--- config.mk ---
export PLATFORM = ihp-sg13g2
export DESIGN_NAME = mmio_uart_tx
export DESIGN_NICKNAME = d
export VERILOG_FILES = /design/src/rtl/mmio_uart_tx.sv
export SDC_FILE = /design/constraint.sdc
export NUM_CORES = 1
export LEC_CHECK = 0
export BUFFER_PORTS_ARGS = -buffer_cell sg13g2_buf_2
export CAP_MARGIN = 20
export CORE_MARGIN = 22
export CORE_UTILIZATION = 50
export CTS_CLUSTER_DIAMETER = 200
export CTS_CLUSTER_SIZE = 7
export DETAILED_ROUTE_END_ITERATION = 12
export GPL_ROUTABILITY_DRIVEN = 0
export PLACE_DENSITY_LB_ADDON = 0.25
export REMOVE_ABC_BUFFERS = 1
export SLEW_MARGIN = 20
export SYNTH_ARGS = -nofsm -noshare
export SYNTH_HDL_FRONTEND = slang
export SYNTH_SLANG_ARGS = --single-unit
--- constraint.sdc ---
create_clock -name clk -period 4.6 [get_ports clk]
set_clock_uncertainty 0.15 [all_clocks]
set_input_delay 0.23 -clock clk [delete_from_list [all_inputs] [get_ports clk]]
set_output_delay 0.23 -clock clk [all_outputs]
set_load 0.005 [all_outputs]
--- src/rtl/mmio_uart_tx.sv ---
// mmio_uart_tx: memory-mapped 8N1 UART transmitter with TX FIFO, status and baud-divider registers
module mmio_uart_tx #(
    parameter logic [31:0] BASE_ADDR   = 32'h1000_0000,
    parameter int          FIFO_DEPTH  = 8,
    parameter logic [15:0] DEFAULT_DIV = 16'd867
) (
    input  logic        clk,
    input  logic        rst_n,
    input  logic        W_en,
    input  logic        R_en,
    input  logic [31:0] addr,
    input  logic [2:0]  RW_type,
    input  logic [31:0] din,
    output logic [31:0] dout,
    output logic        sel,
    output logic        tx
);
    localparam int AW = $clog2(FIFO_DEPTH);
    localparam int CW = AW + 1;
    localparam logic [1:0] S_IDLE  = 2'd0;
    localparam logic [1:0] S_START = 2'd1;
    localparam logic [1:0] S_DATA  = 2'd2;
    localparam logic [1:0] S_STOP  = 2'd3;

    logic [7:0]    mem_q [FIFO_DEPTH];
    logic [AW-1:0] wptr_q, wptr_d, rptr_q, rptr_d;
    logic [CW-1:0] count_q, count_d;
    logic          ovf_q, ovf_d;
    logic [15:0]   baud_q, baud_d;
    logic [1:0]    state_q, state_d;
    logic [15:0]   cnt_q, cnt_d, lim_q, lim_d;
    logic [2:0]    bit_q, bit_d;
    logic [7:0]    shift_q, shift_d;
    logic          tx_q, tx_d;
    logic [1:0]    off;
    logic          wr, push_req, push_ok, pop, full, empty, busy, tick;
    logic [31:0]   status;
    logic          unused;

    assign sel      = addr[31:4] == BASE_ADDR[31:4];
    assign off      = addr[3:2];
    assign wr       = sel && W_en;
    assign push_req = wr && off == 2'd0;
    assign full     = count_q == CW'(FIFO_DEPTH);
    assign empty    = count_q == '0;
    assign busy     = state_q != S_IDLE;
    assign tick     = cnt_q == lim_q;
    assign pop      = !empty && (state_q == S_IDLE || (state_q == S_STOP && tick));
    assign push_ok  = push_req && (!full || pop);
    assign status   = {20'h0, 4'(count_q), 4'h0, ovf_q, empty, full, busy};
    assign tx       = tx_q;
    assign unused   = ^{RW_type, din[31:16], addr[1:0]};

    // Register read mux; reads have no side effects so a same-cycle write is seen next cycle
    always_comb begin
        dout = !(sel && R_en) ? 32'h0 :
               off == 2'd1    ? status :
               off == 2'd2    ? {16'h0, baud_q} : 32'h0;
    end

    // FIFO pointers, occupancy, sticky overflow (set beats clear) and baud register updates
    always_comb begin
        wptr_d  = wptr_q + AW'(push_ok);
        rptr_d  = rptr_q + AW'(pop);
        count_d = count_q + CW'(push_ok) - CW'(pop);
        ovf_d   = (push_req && full && !pop) ? 1'b1 :
                  (wr && off == 2'd1 && din[3]) ? 1'b0 : ovf_q;
        baud_d  = (wr && off == 2'd2) ? din[15:0] : baud_q;
    end

    // Transmit FSM: a pop loads the shifter and latches the divider for the whole frame
    always_comb begin
        state_d = state_q;
        cnt_d   = tick ? 16'd0 : cnt_q + 16'd1;
        lim_d   = lim_q;
        bit_d   = bit_q;
        shift_d = shift_q;
        tx_d    = tx_q;
        if (pop) begin
            state_d = S_START;
            cnt_d   = 16'd0;
            lim_d   = baud_q;
            shift_d = mem_q[rptr_q];
            tx_d    = 1'b0;
        end else begin
            case (state_q)
                S_START: if (tick) begin
                    state_d = S_DATA;
                    bit_d   = 3'd0;
                    tx_d    = shift_q[0];
                end
                S_DATA: if (tick) begin
                    state_d = bit_q == 3'd7 ? S_STOP : S_DATA;
                    bit_d   = bit_q + 3'd1;
                    shift_d = shift_q >> 1;
                    tx_d    = bit_q == 3'd7 ? 1'b1 : shift_q[1];
                end
                S_STOP: if (tick) state_d = S_IDLE;
                default: cnt_d = 16'd0;
            endcase
        end
    end

    // FIFO storage needs no reset; emptiness is tracked by the pointers and count
    always_ff @(posedge clk) begin
        if (push_ok) mem_q[wptr_q] <= din[7:0];
    end

    // State registers with asynchronous reset to an idle, empty transmitter
    always_ff @(posedge clk or negedge rst_n) begin
        if (!rst_n) begin
            wptr_q  <= '0;
            rptr_q  <= '0;
            count_q <= '0;
            ovf_q   <= 1'b0;
            baud_q  <= DEFAULT_DIV;
            state_q <= S_IDLE;
            cnt_q   <= 16'd0;
            lim_q   <= 16'd0;
            bit_q   <= 3'd0;
            shift_q <= 8'd0;
            tx_q    <= 1'b1;
        end else begin
            wptr_q  <= wptr_d;
            rptr_q  <= rptr_d;
            count_q <= count_d;
            ovf_q   <= ovf_d;
            baud_q  <= baud_d;
            state_q <= state_d;
            cnt_q   <= cnt_d;
            lim_q   <= lim_d;
            bit_q   <= bit_d;
            shift_q <= shift_d;
            tx_q    <= tx_d;
        end
    end
endmodule
==> impl_metrics.yaml <==
placement:
  post-dp-hpwl_um: 16800
  portBuffers: 67
  post-place-ws_ns: 2.16
  dp.cells: 734
timing:
  clock.fmax_mhz: 431
  max_slew.worst_pin.slew_ns: 0.871
  finalCritPeriodShare_pct: 50.4
  rsz0062_at_grt: "no"
  drv_fanout: 1
  setup_slack_ns: 2.28
  finalHoldViolCount: 0
  setup_violations: 0
  finalSetupTns_ns: 0
  slew_viol_final: 0
  slew_headroom_pct: 65.3
  min_period_ns: 2.32
die:
  die_h_um: 203
  io_pins: 105
  dieWidth_um: 203
  taps: 0
  rows: 41
  core_area_mm2: 0.0245
  initial_core_util_pct: 51.3
  die_area_mm2: 0.0411
worst_setup_path:
  cp.required_ns: 4.69
  worst_path_largest_cell_delay_ns: 0.53
  worst-path-max-fanout: 8
  endpoint_kind: "register"
  startpoint_type: "register"
  crit_slowest_cell: "a21oi_1"
  cp_cell_sequence: "xor2_1 > nor4_1 > nand4_1 > or4_1 > a21oi_1 > mux2_1"
  crit_type: "reg -> reg"
  arrival_ns: 2.41
route:
  vias_per_cell: 6.09
  final_antenna_net_count: 0
  dr.first_iter.drc_count: 214
  firstDrtPassIters: 4
  wl_per_cell_um: 28.1
  vias: 4924
  finalWirelength_um: 22800
  drc: 0
synthesis:
  yosysUniqueCellTypes: 35
  syn_inst: 611
  synth_area_mm2: 0.0126
  yosys_warnings: 1
  synth_top_flop_cell: "dfrbpq_1"
  syn_avg_cell_area_um2: 20.6
  synth-seq-cells: 137
  seq_area_frac_synth_pct: 53.3
finish:
  nNetsFinal: 873
  final_util_pct: 62.3
  fill_cells: 1189
  layout-drive-gt1-share_pct: 15.3
  area_growth_pct: 21.5
  num_antenna_cells: 0
  layout.cells.non_filler: 809
worst_hold_path:
  hold_path.class: "in -> reg"
power:
  power_uw: 3110
  leakage_uw: 0.684
  vdd_drop_max_v: 0.00780
  powerDensity_mw_per_mm2: 204
grt:
  gr-total-overflow: 0
  grt_max_degree: 17
  grt_pass1_vias: 5208
  grt_pass1_wl_um: 35600
  antenna_found_initial: 0
  grt_util_all_layers_pct: 7.46
clocking:
  clk_pin_slew_ns: 0.02
  clkLatencyLatePin_ns: 0.37
  clock-sinks: 137
  cts_tree: "built"
  root_buffer: "buf_8"
  cts_resized: 0
  clockBufferDepth: 3
  ctsHtreeMaxLevel: 5
  cts_buffers: 49
run:
  drv_cap: 0
status:
  status: "finished, violations left"
  violations: "max-fanout violations"
-- sequential cells by signal, indices dropped and copies added (netlist names), 3 cells and up --
signal,count
count_q,4
cnt_q,16
baud_q,16
mem_q,64
lim_q,16
wptr_q,3
shift_q,8
rptr_q,3
bit_q,3
-- per-layer routing --
layer	wire, um	global-route usage (%)	vias to the layer above
Metal1	-	-	2565
Metal2	11700	17.7	2303
Metal3	10700	12.5	56
Metal4	357	0.139	0
Metal5	0	0	-
-- synthesized netlist by cell type, types with 7 or more instances --
cell type  number  share of area, %
xor2_1         28               3.2
nor2_1         40               2.3
inv_1          18              0.78
mux4_1         16               4.8
nand2b_1       10              0.72
and4_1          7              0.81
a221oi_1        8              0.92
a21oi_1        15               1.1
nand2_1        31               1.8
and2_1         13              0.94
nand3_1        12              0.86
xnor2_1        10               1.2
mux2_1         92                13
buf_4          11               1.3
a22oi_1        13               1.1
buf_1          49               2.8
o21ai_1        35               2.5
nor3_1         11              0.79
nor4_1         12               1.0
dfrbpq_1      137                53
-- area by class of cell --
cell class	count	area, um^2	share of cell area [%]
inverter	18	98.0	0.641
multi-input combinational	385	5130	33.5
clock inverter	9	49.0	0.320
tie	80	581	3.80
clock buffer	49	1500	9.83
timing repair buffer	131	1230	8.02
sequential	137	6710	43.9
-- stage by stage --
step	hold slack, ns	instance area [um^2]
final	0.0217	15300
after global routing	0.00964	15300
after CTS	0.00270	15300
after detailed placement	0.128	13500
after global placement	0.123	13500
after floorplan	0.113	12500
-- power breakdown --
part | switching (uW) | total (uW) | internal, uW
sequential | 0.00000323 | 1600 | 1600
clock | 429 | 1460 | 1040
combinational | 30.7 | 53.2 | 22.4
-- placed cells by master, fill, tap and decap left out, drive strengths merged --
| master | n |
|---|---|
| buf | 163 |
| dfrbpq | 137 |
| mux2 | 92 |
| tiehi | 64 |
| nor2 | 40 |
| o21ai | 35 |
| nand2 | 32 |
| xor2 | 28 |
| inv | 27 |
| dlygate4sd3 | 17 |
| a21oi | 17 |
| mux4 | 16 |
| tielo | 16 |
| nor4 | 16 |
| and2 | 13 |
| a22oi | 13 |
| nand3 | 12 |
| nor3 | 12 |
| xnor2 | 10 |
| nand2b | 10 |
| a221oi | 8 |
| and4 | 7 |
| nand4 | 6 |
| nor2b | 6 |
| or4 | 4 |
| a21o | 4 |
| and3 | 2 |
| or2 | 1 |
| nand3b | 1 |
-- kinds of logic after synthesis --
| group | share of synthesized area [%] |
|---|---|
| AO/OA/AOI/OAI | 6.28 |
| AND/OR/NAND/NOR | 11.9 |
| XOR/XNOR | 4.38 |
| buffers and inverters | 5.87 |
| flip-flops | 53.3 |
| other | 0.115 |
| multiplexers | 18.1 |
-- what timing repair did --
item | in CTS | in global routing
hold endpoints to repair | 22 | 0
hold buffers | 17 | 0
setup buffers | 0 | 0
-- final timing paths --
path	start	to	slack, ns	depth (start not counted)
max in group asynchronous	rst_n	ovf_q	2.96	6
min in group asynchronous	rst_n	baud_q[12]	0.30	2
setup / recovery	cnt_q[9]	mem_q[6][4]	2.28	6
hold / removal	W_en	ovf_q	0.02	4
setup reg to reg	cnt_q[9]	mem_q[6][4]	2.28	6
hold reg to reg	baud_q[8]	baud_q[8]	0.13	2
-- worst max-delay path, delay by kind of cell (launching register included) --
kind | cells | cell delay [ns]
AND/OR/NAND/NOR | 3 | 0.89
AO/OA/AOI/OAI | 1 | 0.53
multiplexers | 1 | 0.28
flip-flops | 1 | 0.22
XOR/XNOR | 1 | 0.13
Note: power is estimated with default switching activity, not from simulation.
